File: config.mk
export PLATFORM = ihp-sg13g2
export DESIGN_NAME = mem_port_arbiter
export DESIGN_NICKNAME = d
export VERILOG_FILES = /design/src/rtl/mem_port_arbiter_pkg.sv /design/src/rtl/mem_port_arbiter_select.sv /design/src/rtl/mem_port_arbiter.sv
export SDC_FILE = /design/constraint.sdc
export NUM_CORES = 1
export LEC_CHECK = 0
export BUFFER_PORTS_ARGS = -buffer_cell sg13g2_buf_4
export CORE_AREA = 20 20 125 180
export DETAILED_ROUTE_END_ITERATION = 16
export DIE_AREA = 0 0 145 200
export MAX_ROUTING_LAYER = Metal4
export PLACE_DENSITY = 0.82
export SETUP_SLACK_MARGIN = 0.02
export SLEW_MARGIN = 20
export SYNTH_ARGS = -nofsm -noshare
export SYNTH_HDL_FRONTEND = slang
export SYNTH_SLANG_ARGS = --single-unit
File: constraint.sdc
create_clock -name clock -period 1.09 [get_ports clock]
set_clock_uncertainty 0.2 [all_clocks]
set_input_delay 0.1635 -clock clock [delete_from_list [all_inputs] [get_ports clock]]
set_output_delay 0.1635 -clock clock [all_outputs]
set_load 0.02 [all_outputs]
File: src/rtl/mem_port_arbiter_pkg.sv
// rtl/mem_port_arbiter_pkg.sv - shared widths, bus command and arbiter state types
`ifndef XLEN
`define XLEN 32
`endif
`ifndef ROB_TAG_LEN
`define ROB_TAG_LEN 5
`endif

package mem_port_arbiter_pkg;
  localparam int XLEN        = `XLEN;
  localparam int ROB_TAG_LEN = `ROB_TAG_LEN;
  localparam int MEM_TAG_LEN = 4;

  typedef enum logic [1:0] {
    BUS_NONE  = 2'd0,
    BUS_LOAD  = 2'd1,
    BUS_STORE = 2'd2
  } bus_command_t;

  typedef enum logic [1:0] {
    IDLE      = 2'd0,
    LOAD_WAIT = 2'd1,
    DROP_WAIT = 2'd2
  } arb_state_t;
endpackage

File: src/rtl/mem_port_arbiter_select.sv
// rtl/mem_port_arbiter_select.sv - store-priority selector with load starvation guard
module mem_arb_select #(
  parameter int STARVE_LIMIT = 4
) (
  input  logic clock,
  input  logic reset,
  input  logic ld_req,
  input  logic idle,
  input  logic st_req,
  input  logic accepted,
  output logic ld_sel,
  output logic st_sel
);
  logic [3:0] starve_cnt;
  logic       ld_eligible;
  logic       ld_favoured;

  assign ld_eligible = ld_req && idle;
  assign ld_favoured = starve_cnt >= 4'(STARVE_LIMIT);

  always_comb begin
    ld_sel = 1'b0;
    st_sel = 1'b0;
    if (ld_eligible && st_req) begin
      ld_sel = ld_favoured;
      st_sel = !ld_favoured;
    end else begin
      ld_sel = ld_eligible;
      st_sel = st_req;
    end
  end

  // Held while a load is blocked outside IDLE; only counts losses at the port.
  always_ff @(posedge clock) begin
    if (reset || !ld_req || (ld_sel && accepted)) begin
      starve_cnt <= 4'd0;
    end else if (idle && starve_cnt != 4'd15) begin
      starve_cnt <= starve_cnt + 4'd1;
    end
  end
endmodule

File: src/rtl/mem_port_arbiter.sv
// rtl/mem_port_arbiter.sv - load/store memory port arbiter; MEM_ARB_PERF_EN adds perf counters
module mem_port_arbiter
  import mem_port_arbiter_pkg::*;
#(
  parameter int STARVE_LIMIT = 4
) (
  input  logic                   clock,
  input  logic                   reset,
  input  logic                   ld_req,
  input  logic [XLEN-1:0]        ld_addr,
  input  logic [ROB_TAG_LEN-1:0] ld_rob_tag,
  input  logic                   st_req,
  input  logic [XLEN-1:0]        st_addr,
  input  logic [XLEN-1:0]        st_data,
  input  logic                   squash,
  input  logic [3:0]             mem2proc_response,
  input  logic [63:0]            mem2proc_data,
  input  logic [3:0]             mem2proc_tag,
  output bus_command_t           proc2mem_command,
  output logic [XLEN-1:0]        proc2mem_addr,
  output logic [63:0]            proc2mem_data,
  output logic                   lb_exec_stall,
  output logic                   st_grant,
  output logic                   ld_done_valid,
  output logic [XLEN-1:0]        ld_done_data,
`ifdef MEM_ARB_PERF_EN
  output logic [31:0]            perf_ld_cnt,
  output logic [31:0]            perf_st_cnt,
  output logic [31:0]            perf_reject_cnt,
`endif
  output logic [ROB_TAG_LEN-1:0] ld_done_rob_tag
);
  arb_state_t             state, next_state;
  logic [MEM_TAG_LEN-1:0] saved_tag;
  logic [ROB_TAG_LEN-1:0] saved_rob_tag;
  logic                   ld_done_q, ld_done_next;
  logic                   ld_sel, st_sel, accepted, tag_hit, ld_accept;
  logic                   unused_data_hi;

  assign unused_data_hi = ^mem2proc_data[63:XLEN];
  assign accepted  = mem2proc_response != 4'd0;
  assign ld_accept = ld_sel && accepted;
  // saved_tag is 0 after reset, so a stale tag never matches.
  assign tag_hit   = (mem2proc_tag != 4'd0) && (mem2proc_tag == saved_tag);

  mem_arb_select #(.STARVE_LIMIT(STARVE_LIMIT)) u_select (
    .clock    (clock),
    .reset    (reset),
    .ld_req   (ld_req),
    .idle     (state == IDLE),
    .st_req   (st_req),
    .accepted (accepted),
    .ld_sel   (ld_sel),
    .st_sel   (st_sel)
  );

  always_comb begin
    proc2mem_command = BUS_NONE;
    proc2mem_addr    = '0;
    proc2mem_data    = '0;
    if (st_sel) begin
      proc2mem_command = BUS_STORE;
      proc2mem_addr    = st_addr;
      proc2mem_data    = {{(64-XLEN){1'b0}}, st_data};
    end else if (ld_sel) begin
      proc2mem_command = BUS_LOAD;
      proc2mem_addr    = ld_addr;
    end
  end

  assign st_grant      = st_sel && accepted;
  assign lb_exec_stall = ld_req && !ld_accept;
  // A flush in the writeback cycle must still kill the result.
  assign ld_done_valid = ld_done_q && !squash;

  always_comb begin
    next_state   = state;
    ld_done_next = 1'b0;
    case (state)
      IDLE:      if (ld_accept) next_state = LOAD_WAIT;
      LOAD_WAIT: begin
        if (tag_hit) begin
          next_state   = IDLE;
          ld_done_next = !squash;
        end else if (squash) begin
          next_state = DROP_WAIT;
        end
      end
      DROP_WAIT: if (tag_hit) next_state = IDLE;
      default:   next_state = IDLE;
    endcase
  end

  always_ff @(posedge clock) begin
    if (reset) begin
      state           <= IDLE;
      saved_tag       <= '0;
      saved_rob_tag   <= '0;
      ld_done_q       <= 1'b0;
      ld_done_data    <= '0;
      ld_done_rob_tag <= '0;
    end else begin
      state     <= next_state;
      ld_done_q <= ld_done_next;
      if (state == IDLE && ld_accept) begin
        saved_tag     <= mem2proc_response;
        saved_rob_tag <= ld_rob_tag;
      end
      if (ld_done_next) begin
        ld_done_data    <= mem2proc_data[XLEN-1:0];
        ld_done_rob_tag <= saved_rob_tag;
      end
    end
  end

`ifdef MEM_ARB_PERF_EN
  always_ff @(posedge clock) begin
    if (reset) begin
      perf_ld_cnt     <= '0;
      perf_st_cnt     <= '0;
      perf_reject_cnt <= '0;
    end else begin
      if (ld_accept) perf_ld_cnt <= perf_ld_cnt + 32'd1;
      if (st_grant)  perf_st_cnt <= perf_st_cnt + 32'd1;
      if (proc2mem_command != BUS_NONE && !accepted) perf_reject_cnt <= perf_reject_cnt + 32'd1;
    end
  end
`endif
endmodule
## Word level (Yosys, flattened, before mapping)

Cells that the tools add are included.

- Word-level logic and storage cells: 49
- Register bits: 53

- Add/subtract/negate cells: 1
- Equality and inequality tests: 7
- Mux-type cells: 14
- Reductions and logical operators: 19
- Order comparisons: 1

Operators with widths:

| cell | count |
|---|---|
| $mux 32 | 3 |
| $mux 2 | 5 |
| $logic_and 1x1->1 | 9 |
| $reduce_bool 4->1 | 2 |
| $pmux 2 s3 | 1 |
| $mux 1 | 5 |
| $add 4x1->4 const B | 1 |
| $eq 4x4->1 | 1 |
| $ge 4x3->1 const B | 1 |
| $logic_not 1->1 | 4 |
| $ne 2x2->1 const B | 2 |
| $ne 4x4->1 const B | 1 |
| $ne 3x3->1 const B | 1 |
| $reduce_and 3->1 | 1 |
| $eq 2x1->1 const B | 1 |
| $eq 2x2->1 const B | 1 |
| $logic_not 2->1 | 1 |
| $logic_or 1x1->1 | 2 |

## Depth between registers and ports, before layout

Gate-level depths: netlist of the first run.

- Word-level depth: 7
- Depth in mapped cells: 7

## Cells and area by module

A second synthesis of the first run with hierarchy kept.

- Cell total of the unflattened synthesis: 393
- Area, all modules: 6068.0 um^2

Modules (own cells, without submodules):

| module | instances | cells each | area an instance (um^2) | sequential area each (um^2) |
|---|---|---|---|---|
| mem_port_arbiter | 1 | 365 | 5647.0 | 2400.5 |
| mem_arb_select | 1 | 28 | 420.9 | 196.0 |

## Worst setup path after synthesis of the first run

No wires, ideal clock.

- Path type: register -> output
- Start point: register state[1]
- End point: output port proc2mem_addr[10]
- Slack: -0.171 ns
- Data arrival time: 0.897 ns
- Stages on the path, launching flop included: 7
- Required time: 0.726 ns
- Cells stage by stage: dfrbpq_1 -> nor2_2 -> nand2_1 -> nand2b_1 -> buf_2 -> buf_2 -> o21ai_1

- Cells in the longest elaborated chain, start to end: 6
- Elaborated cells between the ends (all ways): 7

Ends and longest elaborated chain:

| what | line | source |
|---|---|---|
| start, declared | mem_port_arbiter.sv:33 | `arb_state_t state, next_state;` |
| start signal, assigned | mem_port_arbiter.sv:103 | `state <= next_state;` |
| $logic_not 2->1 * | mem_port_arbiter.sv:50 | `.idle (state == IDLE),` |
| $logic_and 1x1->1 * | mem_port_arbiter_select.sv:18 | `assign ld_eligible = ld_req && idle;` |
| $logic_and 1x1->1 | mem_port_arbiter_select.sv:24 | `if (ld_eligible && st_req) begin` |
| $mux 1 | mem_port_arbiter_select.sv:24 |  |
| $mux 32 | mem_port_arbiter.sv:65 | `end else if (ld_sel) begin` |
| $mux 32 * | mem_port_arbiter.sv:61 | `if (st_sel) begin` |
| end, declared | mem_port_arbiter.sv:20 | `output logic [XLEN-1:0] proc2mem_addr,` |

Every way passes the cells marked *; elsewhere a longest branch is shown, timed or not.

## Worst setup path after layout of the first run

- Start point: register state[0]
- End point: register saved_rob_tag[2]

- Cells in the longest elaborated chain, start to end: 6

Ends and longest elaborated chain:

| what | line | source |
|---|---|---|
| $logic_not 2->1 * | mem_port_arbiter.sv:50, mem_port_arbiter.sv:105 |  |
| $logic_and 1x1->1 | mem_port_arbiter_select.sv:18 |  |
| $logic_and 1x1->1 | mem_port_arbiter_select.sv:24 |  |
| $mux 1 | mem_port_arbiter_select.sv:24 |  |
| $logic_and 1x1->1 | mem_port_arbiter.sv:42 | `assign ld_accept = ld_sel && accepted;` |
| $logic_and 1x1->1 * | mem_port_arbiter.sv:105 | `if (state == IDLE && ld_accept) begin` |
| end signal, assigned | mem_port_arbiter.sv:107 | `saved_rob_tag <= ld_rob_tag;` |
| end, declared | mem_port_arbiter.sv:35 | `logic [ROB_TAG_LEN-1:0] saved_rob_tag;` |

Marked as above.
A chain may end at the register's enable or synchronous reset.

==> metrics.md, run 1 <==
| Metric | Value |
|---|---|
| Run status | finished, violations left |
| Failing checks | setup timing |
| RSZ-0062 raised after global routing | true |
| Fin area | 12,800 sq um |
| R2R Path End | saved_rob_tag[2] |
| Setup violators final | 119 |
| Hold Path Origin | squash |
| Detailed-route DRC error count | 0 |
| Slew HR | 0.900 |
| DRT iter0 DRCs | 230 |
| Clock Pin Slew Worst Setup and Hold Paths | 0.03 ns |
| Core box area | 16,200 sq um |
| CTS buffer count | 9 |
| Routed wire length | 25,100 um |
| Initial Util | 0.378 |
| Crit. End Element | register |
| WHS | 0.0309 ns |
| Clock power share | 0.215 |
| Synth top area cells | dfrbpq_1 42%, a21oi_2 7.1%, nand2_1 5.9%, buf_1 5.5%, nand2_2 5.3% |
| Fin. Hold Viols | 0 |
| Metal2 GRT Util | 0.281 |
| # IOs | 316 |
| Metal2 Routed Length | 12,900 um |
| Ratio of final minimum period to clock period | 1.43 |
| Worst Hold End | ld_done_q |
| Net Sw Frac | 0.206 |
| Worst reg-to-reg setup slack | -0.47 ns |
| DR vias/cell | 5.09 |
| Cell variety after synth | 33 |
| Placed insts | 769 |
| CP arrival | 1.41 ns |
| Max Fclk | 639 MHz |
| DP Area | 10,600 sq um |
| Horiz. Die Dim | 145 um |
| Detailed Place HPWL | 18,700 um |
| Grt Metal4 use | 0.00147 |
| Vias in the first global route | 4,181 |
| Metal3 Usage GRT | 0.173 |
| Internal cell power | 4.06 mW |
| Die area | 29,000 sq um |
| Clock sinks | 53 |
| Synth Instances | 422 |
| Drt pass-1 iters | 4 |
| CTS tree | done |
| GRT Total Usage | 0.154 |
| GRT Max-Usage Layer | Metal2 |
| PwrDens | 398 nW/um^2 |
| Pin count of the biggest net entering global routing | 9 |
| Max_cap viols | 0 |
| Initial antenna violation count | 0 |
| Htree depth | 3 |
| R2R depth | 9 |
| Top post-synthesis cells by count | 53 x dfrbpq_1, 50 x nand2_1, 46 x buf_1 |
| Worst Tran Pin Value | 0.250 ns |
| Post-Syn Area | 6130 sq um |
| YS warnings | 1 |
| Global-route wire length before repair | 34,500 um |
| Skew-Pair Late Insertion Delay | 0.18 ns |
| Well tap count | 0 |
| Die height | 200 um |
| Max-fanout violation count | 0 |
| Longest Clk Path Bufs | 2 |
| PortBufs | 251 |
| Flops & latches, synth | 53 |
| Min-delay worst type | in2reg |
| Sw power | 1.05 mW |
| Wire length on Metal4 | 856 um |
| Post-synth top area share | 0.424 |
| Final core utilization | 0.791 |
| Rows | 41 |
| Period minus WS final | 1.56 ns |
| VDD IR max | 6.90 mV |
| Combinational power share | 0.260 |
| Final worst setup slack | -0.474 ns |
| Grt total ovfl | 0 |
| Root Buffer | buf_8 |
| Via Count | 4,272 |
| Pleak | 395 nW |
| ANT nets after route | 0 |
| Most common flop cell mapped by yosys | dfrbpq_1 |
| Final slew viol count | 0 |
| RR Startpoint | state[0] |
| Worst Setup Start Kind | register |
| Cell taking the most area after synthesis | dfrbpq_1 |
| Nets | 1,017 |
| Seq/Total Area, Yosys | 0.424 |
| Critical path class | reg2reg |
| Metal3 routed WL | 11,300 um |
| Gpl congestion | 0.852 |
| Power, Total | 5.11 mW |
| Hold depth | 4 |
| Area Overhead vs Synth | 110% |
| Most common cell in the netlist | dfrbpq_1 |
| Syn_area_per_cell | 14.5 sq um |
| CP max FO | 6 |
| Seq pwr share | 0.524 |
| CP required | 0.94 ns |
| Non-Filler Instances | 840 |
| Layout cell share with drive strength beyond 1 | 0.571 |
| Avg WL per Cell | 29.9 um |
| Ant diodes | 0 |
==> cell families (layout without fill, tap and decap cells) <==
logic type	Yosys count	after routing	synth area share
simple gates	182	182	0.269
buf+inv	97	432	0.134
compound gates	79	79	0.146
flops	53	53	0.424
mux	5	5	0.0154
xor+xnor	4	4	0.00948
other cells	2	85	0.00237
==> flip-flops by register name, indices dropped and copies added (netlist names) <==
signal and cells:
ld_done_data 32, state 2, saved_tag 4, saved_rob_tag 5, ld_done_rob_tag 5, ld_done_q 1
u_select.starve_cnt 4
==> placed cells by master, fill, tap and decap left out, types with 5 or more instances in the layout <==
cell	netlist	final
dfrbpq_2	0	5
nand2_1	50	8
buf_4	5	229
buf_1	46	46
dlygate4sd3_1	0	33
nor2_2	1	7
and2_2	0	30
tiehi	1	53
buf_8	1	60
nand3_1	34	34
tielo	1	32
buf_2	8	12
a21oi_2	30	37
o21ai_1	34	34
dfrbpq_1	53	48
buf_16	3	15
nand2_2	30	72
nor2b_2	0	5
inv_1	34	36
==> cell type report <==
cell class | count | area (sq um)
Clock buffer | 9 | 212
Inverter | 34 | 198
Sequential cell | 53 | 2610
Timing Repair Buffer | 386 | 6190
Fill cell | 538 | 3380
Multi-Input combinational cell | 270 | 3000
Tie cell | 85 | 617
Clock inverter | 3 | 16.3
==> worst max-delay path by stage <==
stage,end,cells after the start,from
after floorplan,proc2mem_addr[10],6,state[0]
after global placement,ld_done_data[30],8,mem2proc_tag[3]
after detailed placement,ld_done_data[29],8,mem2proc_tag[3]
after CTS,proc2mem_addr[4],8,state[1]
after global routing,saved_rob_tag[2],9,state[0]
final,saved_rob_tag[2],9,state[0]
==> power groups by stage <==
stage	Combinational (mW)	Sequential, mW	Clock, mW
after floorplan	0.456	2.70	0
after global placement	0.989	2.70	0
after detailed placement	1.01	2.70	0
after CTS	1.23	2.68	1.12
after global routing	1.40	2.68	1.19
final	1.33	2.68	1.10
==> per-stage QoR <==
stage / worst slack [ns] / TNS [ns]
6_report: -0.474 / -37.98
4_1_cts: -0.396 / -32.85
5_1_grt: -0.528 / -45.46
3_3_place_gp: -0.258 / -19.77
2_1_floorplan: -0.142 / -8.57
3_5_place_dp: -0.287 / -22.55
==> critical path, cell delays in order, from the launching register on <==
cell and delay (ns):
dfrbpq_2 0.19, nor2_2 0.09, buf_1 0.10, buf_2 0.08
buf_8 0.07, nand4_1 0.20, buf_2 0.15, buf_8 0.09
mux2_1 0.15, nor2b_2 0.12
==> metal layers <==
layer,share of wire,vias up
Metal1,-,2130
Metal2,0.52,1969
Metal3,0.45,173
Metal4,0.034,0
Metal5,0,-
==> what timing repair did <==
action,CTS,global route
hold endpoints to repair,32,0
setup endpoints to repair,119,121
hold buffers,33,0
resized for setup,90,84
setup buffers,23,10
pin swaps,25,44
No activity file was read; power rests on OpenSTA's default activity.
==> run 2: changes to the inputs <==
--- a/config.mk
+++ b/config.mk
@@ -6,11 +6,11 @@
 export NUM_CORES = 1
 export LEC_CHECK = 0
 export BUFFER_PORTS_ARGS = -buffer_cell sg13g2_buf_4
-export CORE_AREA = 20 20 125 180
+export CORE_AREA = 20 20 148 151
 export DETAILED_ROUTE_END_ITERATION = 16
-export DIE_AREA = 0 0 145 200
+export DIE_AREA = 0 0 168 171
 export MAX_ROUTING_LAYER = Metal4
-export PLACE_DENSITY = 0.82
+export PLACE_DENSITY = 0.83
 export SETUP_SLACK_MARGIN = 0.02
 export SLEW_MARGIN = 20
 export SYNTH_ARGS = -nofsm -noshare
==> run 2 against run 1 <==
Effect of this change: the run still ends with setup timing unresolved; sequential power barely moved; sequential share of layout area hardly changed; hold slack got worse by 0.0033 ns; design area rose by 0.13%; non-clock buffer count up 5; flip-flop and latch count is the same; critical endpoint is now proc2mem_addr[27].
==> metrics.md, run 2 (same netlist as run 1, synthesis figures left out) <==
| Metric | Value |
|---|---|
| Most numerous cell on the critical path | buf_16 |
| # IOs | 316 (unchanged) |
| Max_cap viols | 0 (unchanged) |
| Combinational power share | 0.297 (was 0.260) |
| GRT Total Usage | 0.166 (was 0.154) |
| DRT iter0 DRCs | 226 (was 230) |
| Final core utilization | 0.807 (was 0.791) |
| Routed wire length | 27,300 um (was 25,100 um) |
| Worst path cell trace | nor2_2 -> nand2_2 -> nand2b_2 -> buf_8 -> buf_16 -> buf_16 -> o21ai_1 -> buf_4 (was nor2_2 -> buf_1 -> buf_2 -> buf_8 -> nand4_1 -> buf_2 -> buf_8 -> mux2_1 -> nor2b_2) |
| Root Buffer | buf_4 (was buf_8) |
| Pre-CTS worst setup slack | -0.246 ns (was -0.287 ns) |
| Core box area | 15,900 sq um (was 16,200 sq um) |
| Pin count of the biggest net entering global routing | 9 (unchanged) |
| Run status | finished, violations left (unchanged) |
| Area Overhead vs Synth | 110% (about the same) |
| Pleak | 377 nW (was 395 nW) |
| Period minus WS final | 1.61 ns (was 1.56 ns) |
| Initial antenna violation count | 0 (unchanged) |
| Most common cell after layout, fill and taps aside | buf_4 (unchanged) |
| Final slew viol count | 0 (unchanged) |
| Hold Path Origin | mem2proc_response[3] (was squash) |
| Rows | 33 (was 41) |
| Fin. Hold Viols | 0 (unchanged) |
| Gpl congestion | 0.906 (was 0.852) |
| Ratio of final minimum period to clock period | 1.48 (was 1.43) |
| RR Startpoint | state[0] (unchanged) |
| Nets | 1,022 (was 1,017) |
| Grt Metal4 use | 0.00372 (was 0.00147) |
| DR vias/cell | 5.11 (was 5.09) |
| Max Fclk | 621 MHz (was 639 MHz) |
| Max reg flops | 32 (unchanged) |
| GRT Max-Usage Layer | Metal2 (unchanged) |
| Layout cell share with drive strength beyond 1 | 0.534 (was 0.571) |
| Worst Tran Pin Value | 0.240 ns (was 0.250 ns) |
| Internal cell power | 3.81 mW (was 4.06 mW) |
| Clock Pin Slew Worst Setup and Hold Paths | 0.05 ns (was 0.03 ns) |
| Htree depth | 3 (unchanged) |
| CTS buffer count | 9 (unchanged) |
| Net Sw Frac | 0.212 (was 0.206) |
| Worst Hold End | saved_tag[3] (was ld_done_q) |
| Crit. End Element | output port (was register) |
| PortBufs | 251 (unchanged) |
| Well tap count | 0 (unchanged) |
| Biggest regs | ld_done_data x32, ld_done_rob_tag x5, saved_rob_tag x5 (unchanged) |
| Max stage delay on crit path | 0.19 ns (was 0.20 ns) |
| Longest Clk Path Bufs | 2 (unchanged) |
| Final worst setup slack | -0.521 ns (was -0.474 ns) |
| CP arrival | 1.25 ns (was 1.41 ns) |
| Metal3 Usage GRT | 0.197 (was 0.173) |
| CP max FO | 8 (was 6) |
| Via Count | 4,319 (was 4,272) |
| Largest register by flop count | ld_done_data (unchanged) |
| VDD IR max | 7.27 mV (was 6.90 mV) |
| DP Area | 10,700 sq um (was 10,600 sq um) |
| Sw power | 1.02 mW (was 1.05 mW) |
| Clock power share | 0.151 (was 0.215) |
| Hold depth | 4 (unchanged) |
| WHS | 0.0277 ns (was 0.0309 ns) |
| Detailed Place HPWL | 20,200 um (was 18,700 um) |
| Skew-Pair Late Insertion Delay | 0.23 ns (was 0.18 ns) |
| Crit path max-delay family | buffers and inverters (unchanged) |
| Metal2 GRT Util | 0.286 (was 0.281) |
| Die area | 28,700 sq um (was 29,000 sq um) |
| Die height | 171 um (was 200 um) |
| CP required | 0.73 ns (was 0.94 ns) |
| Worst reg-to-reg setup slack | -0.29 ns (was -0.47 ns) |
| Crit path from | state[0] (unchanged) |
| Setup TNS | -40.18 ns (was -37.98 ns) |
| Detailed-route DRC error count | 0 (unchanged) |
| Highest-delay cell along the critical path | dfrbpq_2 (was nand4_1) |
| CTS tree | done (unchanged) |
| Clock sinks | 53 (unchanged) |
| Horiz. Die Dim | 168 um (was 145 um) |
| Grt total ovfl | 0 (unchanged) |
| ANT nets after route | 0 (unchanged) |
| RSZ-0062 raised after global routing | true (unchanged) |
| Slew HR | 0.904 (was 0.900) |
| Most frequent cells in the layout | 226 x buf_4, 59 x buf_8, 53 x tiehi (was 229 x buf_4, 72 x nand2_2, 60 x buf_8) |
| Avg WL per Cell | 32.3 um (was 29.9 um) |
| Vias in the first global route | 4,360 (was 4,181) |
| Global-route wire length before repair | 36,700 um (was 34,500 um) |
| Buf/Inv on CP | 4 (was 5) |
| Critical path class | reg2out (was reg2reg) |
| Max-fanout violation count | 0 (unchanged) |
| Initial Util | 0.385 (was 0.378) |
| Fin area | 12,800 sq um (about the same) |
| Ant diodes | 0 (unchanged) |
| R2R depth | 9 (unchanged) |
| Worst Setup Start Kind | register (unchanged) |
| Drt pass-1 iters | 4 (unchanged) |
| Min-delay worst type | in2reg (unchanged) |
| PwrDens | 376 nW/um^2 (was 398 nW/um^2) |
| Failing checks | setup timing (unchanged) |
| Setup violators final | 119 (unchanged) |
| Seq pwr share | 0.552 (was 0.524) |
| R2R Path End | saved_rob_tag[0] (was saved_rob_tag[2]) |
[run 2: cell types whose count changed in the layout (fill, tap and decap cells not counted), moves of 2 or more]
cell           previous run  this run
dfrbpq_2                  5         7
buf_4                   229       226
nor2b_1                   3         1
nor2b_2                   5         7
dfrbpq_1                 48        46
dlygate4sd3_1            33        42
and2_2                   30        32
and2_1                    4         2
nand2_2                  72        40
nand2_1                   8        40
[run 2: power by group through the flow]
stage                     combinational, mW  clock, mW  sequential, mW
after global routing                   1.50      0.832            2.67
final                                  1.43      0.729            2.67
after CTS                              1.29      0.762            2.66
after floorplan                       0.456          0            2.70
after global placement                 1.02          0            2.70
after detailed placement               1.05          0            2.70
[run 2: what timing repair did]
action                     in CTS  in global routing
setup endpoints to repair     120                122
setup buffers                  12                 12
pin swaps                      22                 23
hold endpoints to repair       42                  0
hold buffers                   42                  0
gates resized for setup        74                 64
[run 2: metal layers]
layer   share of wire  wire, um  up-vias
Metal1              -         -     2132
Metal4          0.050      1370        0
Metal2           0.47     12800     2019
Metal3           0.48     13100      168
Metal5              0         0        -
[run 2: worst min-delay path: cells and delay by family]
kind | cells | cell delay, ns
AO/OA/AOI/OAI | 1 | 0.10
buffers and inverters | 2 | 0.12
AND/OR/NAND/NOR | 1 | 0.04
[run 2: through the flow]
| step | cells | total power [mW] |
|---|---|---|
| 6_report | 845 | 4.83 |
| 3_5_place_dp | 774 | 3.75 |
| 5_1_grt | 845 | 4.99 |
| 3_3_place_gp | 774 | 3.73 |
| 4_1_cts | 838 | 4.71 |
| 2_1_floorplan | 505 | 3.16 |
[run 2: area by class of cell]
| class | instances | area [sq um] |
|---|---|---|
| Timing Repair Buffer | 391 | 6390 |
| Clock inverter | 3 | 16.3 |
| Inverter | 34 | 198 |
| Clock buffer | 9 | 131 |
| Fill cell | 521 | 3080 |
| Tie cell | 85 | 617 |
| Sequential cell | 53 | 2610 |
| Multi-Input combinational cell | 270 | 2890 |
[run 2: worst max path at each step]
stage	endpoint	slack, ns	cells after the start
global route	proc2mem_addr[26]	-0.58	8
finish	proc2mem_addr[27]	-0.52	8
CTS	proc2mem_addr[16]	-0.46	8
global placement	ld_done_data[8]	-0.21	8
detailed placement	proc2mem_addr[4]	-0.25	8
floorplan	proc2mem_addr[10]	-0.14	6
==> run 3: changes to the inputs <==
--- a/config.mk
+++ b/config.mk
@@ -11,7 +11,7 @@
 export DIE_AREA = 0 0 168 171
 export MAX_ROUTING_LAYER = Metal4
 export PLACE_DENSITY = 0.83
-export SETUP_SLACK_MARGIN = 0.02
+export SETUP_SLACK_MARGIN = 0.5
 export SLEW_MARGIN = 20
 export SYNTH_ARGS = -nofsm -noshare
 export SYNTH_HDL_FRONTEND = slang
==> run 3 against run 2 <==
Effect of this change: the run ends with hold timing, setup timing unresolved; design area grew 2.1%; global-route usage shrank 0.35 points; power shrank 2.0%; clock power is essentially flat; first-iteration DRC count grew 15%; core utilization grew 1.7 points; via count shrank 2.5%; largest cell class unchanged; die area is the same; critical endpoint is now proc2mem_addr[19]; count of clock-buffer cells in the layout is the same; flip-flop and latch count is the same; critical path type unchanged; sequential share of layout area grew 0.057 points; critical path depth grew 1; highest routed layer unchanged.
==> metrics.md, run 3 (same netlist as run 1, synthesis figures left out) <==
| Metric | Value |
|---|---|
| Ant diodes | 0 (unchanged) |
| Worst Tran Pin Value | 0.257 ns (was 0.240 ns) |
| PortBufs | 251 (unchanged) |
| Final slew viol count | 0 (unchanged) |
| Setup violators final | 121 (was 119) |
| Gpl congestion | 0.884 (was 0.906) |
| Vias in the first global route | 4,242 (was 4,360) |
| Grt Metal4 use | 0.00275 (was 0.00372) |
| Worst Setup Start Kind | register (unchanged) |
| Internal cell power | 3.74 mW (was 3.81 mW) |
| Max-fanout violation count | 0 (unchanged) |
| Nets | 1,029 (was 1,022) |
| Sw power | 996 uW (was 1.02 mW) |
| Metal3 Usage GRT | 0.184 (was 0.197) |
| Metal2 GRT Util | 0.294 (was 0.286) |
| Initial antenna violation count | 0 (unchanged) |
| Via Count | 4,211 (was 4,319) |
| Routed wire length | 26,400 um (was 27,300 um) |
| Drt pass-1 iters | 4 (unchanged) |
| Setup TNS | -39.64 ns (was -40.18 ns) |
| Critical path class | reg2out (unchanged) |
| VDD IR max | 4.27 mV (was 7.27 mV) |
| Combinational power share | 0.281 (was 0.297) |
| RSZ-0062 raised after global routing | true (unchanged) |
| Crit. End Element | output port (unchanged) |
| Detailed Place HPWL | 19,900 um (was 20,200 um) |
| CP max FO | 8 (unchanged) |
| Min-delay worst type | in2reg (unchanged) |
| Htree depth | 3 (unchanged) |
| Metal3 routed WL | 11,900 um (was 13,100 um) |
| Highest-delay cell along the critical path | dfrbpq_2 (unchanged) |
| Rows | 33 (unchanged) |
| Layout cell share with drive strength beyond 1 | 0.612 (was 0.534) |
| CP arrival | 1.28 ns (was 1.25 ns) |
| PwrDens | 361 nW/um^2 (was 376 nW/um^2) |
| Die area | 28,700 sq um (unchanged) |
| DRT iter0 DRCs | 259 (was 226) |
| Placed insts | 781 (was 774) |
| Initial Util | 0.385 (unchanged) |
| Net Sw Frac | 0.210 (was 0.212) |
| Longest Clk Path Bufs | 2 (unchanged) |
| CTS buffer count | 9 (unchanged) |
| Horiz. Die Dim | 168 um (unchanged) |
| # IOs | 316 (unchanged) |
| Ratio of final minimum period to clock period | 1.51 (was 1.48) |
| Area Overhead vs Synth | 114% (was 110%) |
| CP required | 0.73 ns (about the same) |
| Pleak | 364 nW (was 377 nW) |
| Metal2 Routed Length | 13,500 um (was 12,800 um) |
| Die height | 171 um (unchanged) |
| Max stage delay on crit path | 0.20 ns (was 0.19 ns) |
| Detailed-route DRC error count | 0 (unchanged) |
| Root Buffer | buf_4 (unchanged) |
| Buf/Inv on CP | 4 (unchanged) |
| Seq pwr share | 0.565 (was 0.552) |
| Pin count of the biggest net entering global routing | 9 (unchanged) |
| Period minus WS final | 1.65 ns (was 1.61 ns) |
| Most frequent cells in the layout | 191 x buf_4, 99 x buf_8, 93 x buf_1 (was 226 x buf_4, 59 x buf_8, 53 x tiehi) |
| Clock power share | 0.154 (was 0.151) |
| Crit path max-delay family | buffers and inverters (unchanged) |
| Avg WL per Cell | 31.0 um (was 32.3 um) |
| Final worst setup slack | -0.558 ns (was -0.521 ns) |
| Global-route wire length before repair | 36,100 um (was 36,700 um) |
| Failing checks | hold timing, setup timing (was setup timing) |
| WHS | -0.118 ns (was 0.0277 ns) |
| Core box area | 15,900 sq um (unchanged) |
| Biggest regs | ld_done_data x32, ld_done_rob_tag x5, saved_rob_tag x5 (unchanged) |
| Pre-CTS worst setup slack | -0.297 ns (was -0.246 ns) |
| Most common cell after layout, fill and taps aside | buf_4 (unchanged) |
| Slew HR | 0.898 (was 0.904) |
| Skew-Pair Late Insertion Delay | 0.23 ns (about the same) |
| Max reg flops | 32 (unchanged) |
| GRT Total Usage | 0.163 (was 0.166) |
| Clock Pin Slew Worst Setup and Hold Paths | 0.05 ns (about the same) |
| Largest register by flop count | ld_done_data (unchanged) |
| Max Fclk | 607 MHz (was 621 MHz) |
| Well tap count | 0 (unchanged) |
| Grt total ovfl | 0 (unchanged) |
| Max_cap viols | 0 (unchanged) |
| GRT Max-Usage Layer | Metal2 (unchanged) |
| CTS tree | done (unchanged) |
| Clock sinks | 53 (unchanged) |
| Fin. Hold Viols | 35 (was 0) |
| Run status | finished, violations left (unchanged) |
| Non-Filler Instances | 852 (was 845) |
| ANT nets after route | 0 (unchanged) |
| Wire length on Metal4 | 1040 um (was 1370 um) |
| DR vias/cell | 4.94 (was 5.11) |
| Worst path cell trace | nor2_2 -> nand2_2 -> nand2b_2 -> buf_8 -> buf_16 -> buf_16 -> nand3_1 -> o21ai_1 -> buf_4 (was nor2_2 -> nand2_2 -> nand2b_2 -> buf_8 -> buf_16 -> buf_16 -> o21ai_1 -> buf_4) |
| Most numerous cell on the critical path | buf_16 (unchanged) |
run 3: cell count changes in the layout (fill, tap and decap cells not counted), sizes merged:
cell         before  now
dlygate4sd3      42    0
buf             358  407
run 3: metrics by stage:
stage                     area, sq um   util  total power [mW]  hold slack, ns
after CTS                       12600  0.790              4.64          -0.126
after global routing            13100  0.824              4.89          -0.142
final                           13100  0.824              4.74          -0.118
after detailed placement        10700  0.675              3.76          0.0948
after floorplan                  6980      -              3.16          0.0667
after global placement          10700  0.675              3.74          0.0844
run 3: final timing paths:
| kind | startpoint | to | slack (ns) | cells after the start |
|---|---|---|---|---|
| setup / recovery | u_select.starve_cnt[2] | proc2mem_addr[19] | -0.56 | 9 |
| hold / removal | reset | ld_done_data[15] | -0.12 | 2 |
| setup reg to reg | state[0] | saved_rob_tag[1] | -0.32 | 9 |
| hold reg to reg | saved_rob_tag[1] | ld_done_rob_tag[1] | 0.11 | 2 |
run 3: power by group through the flow:
stage          registers (mW)  logic [mW]  clock network [mW]
6_report                 2.67        1.33               0.729
5_1_grt                  2.67        1.40               0.824
4_1_cts                  2.67        1.23               0.740
3_5_place_dp             2.70        1.06                   0
3_3_place_gp             2.70        1.03                   0
2_1_floorplan            2.70       0.459                   0
run 3: layer usage:
metal,share of wire,vias up
Metal1,-,2151
Metal2,0.51,1939
Metal3,0.45,121
Metal4,0.039,0
Metal5,0,-
run 3: worst register-to-register path, stage by stage (launching register included):
cell,delay (ns)
dfrbpq_2,0.20
nor2_2,0.08
buf_1,0.10
buf_8,0.08
nand4_1,0.13
buf_1,0.10
buf_2,0.08
buf_4,0.09
mux2_2,0.14
nor2b_1,0.09
run 3: cell type report:
cell class | instances | area (sq um)
inverters | 34 | 214
clock inverters | 3 | 16.3
tie cells | 85 | 617
multi-input cells | 270 | 3020
flip-flops and latches | 53 | 2670
repair buffers | 398 | 6450
fillers | 516 | 2810
clock buffers | 9 | 131
run 3: timing repair:
action | CTS | global route
hold endpoints to repair | 39 | 37
setup buffers | 39 | 20
resized for setup | 202 | 47
setup endpoints to repair | 159 | 159
pin swaps | 27 | 75
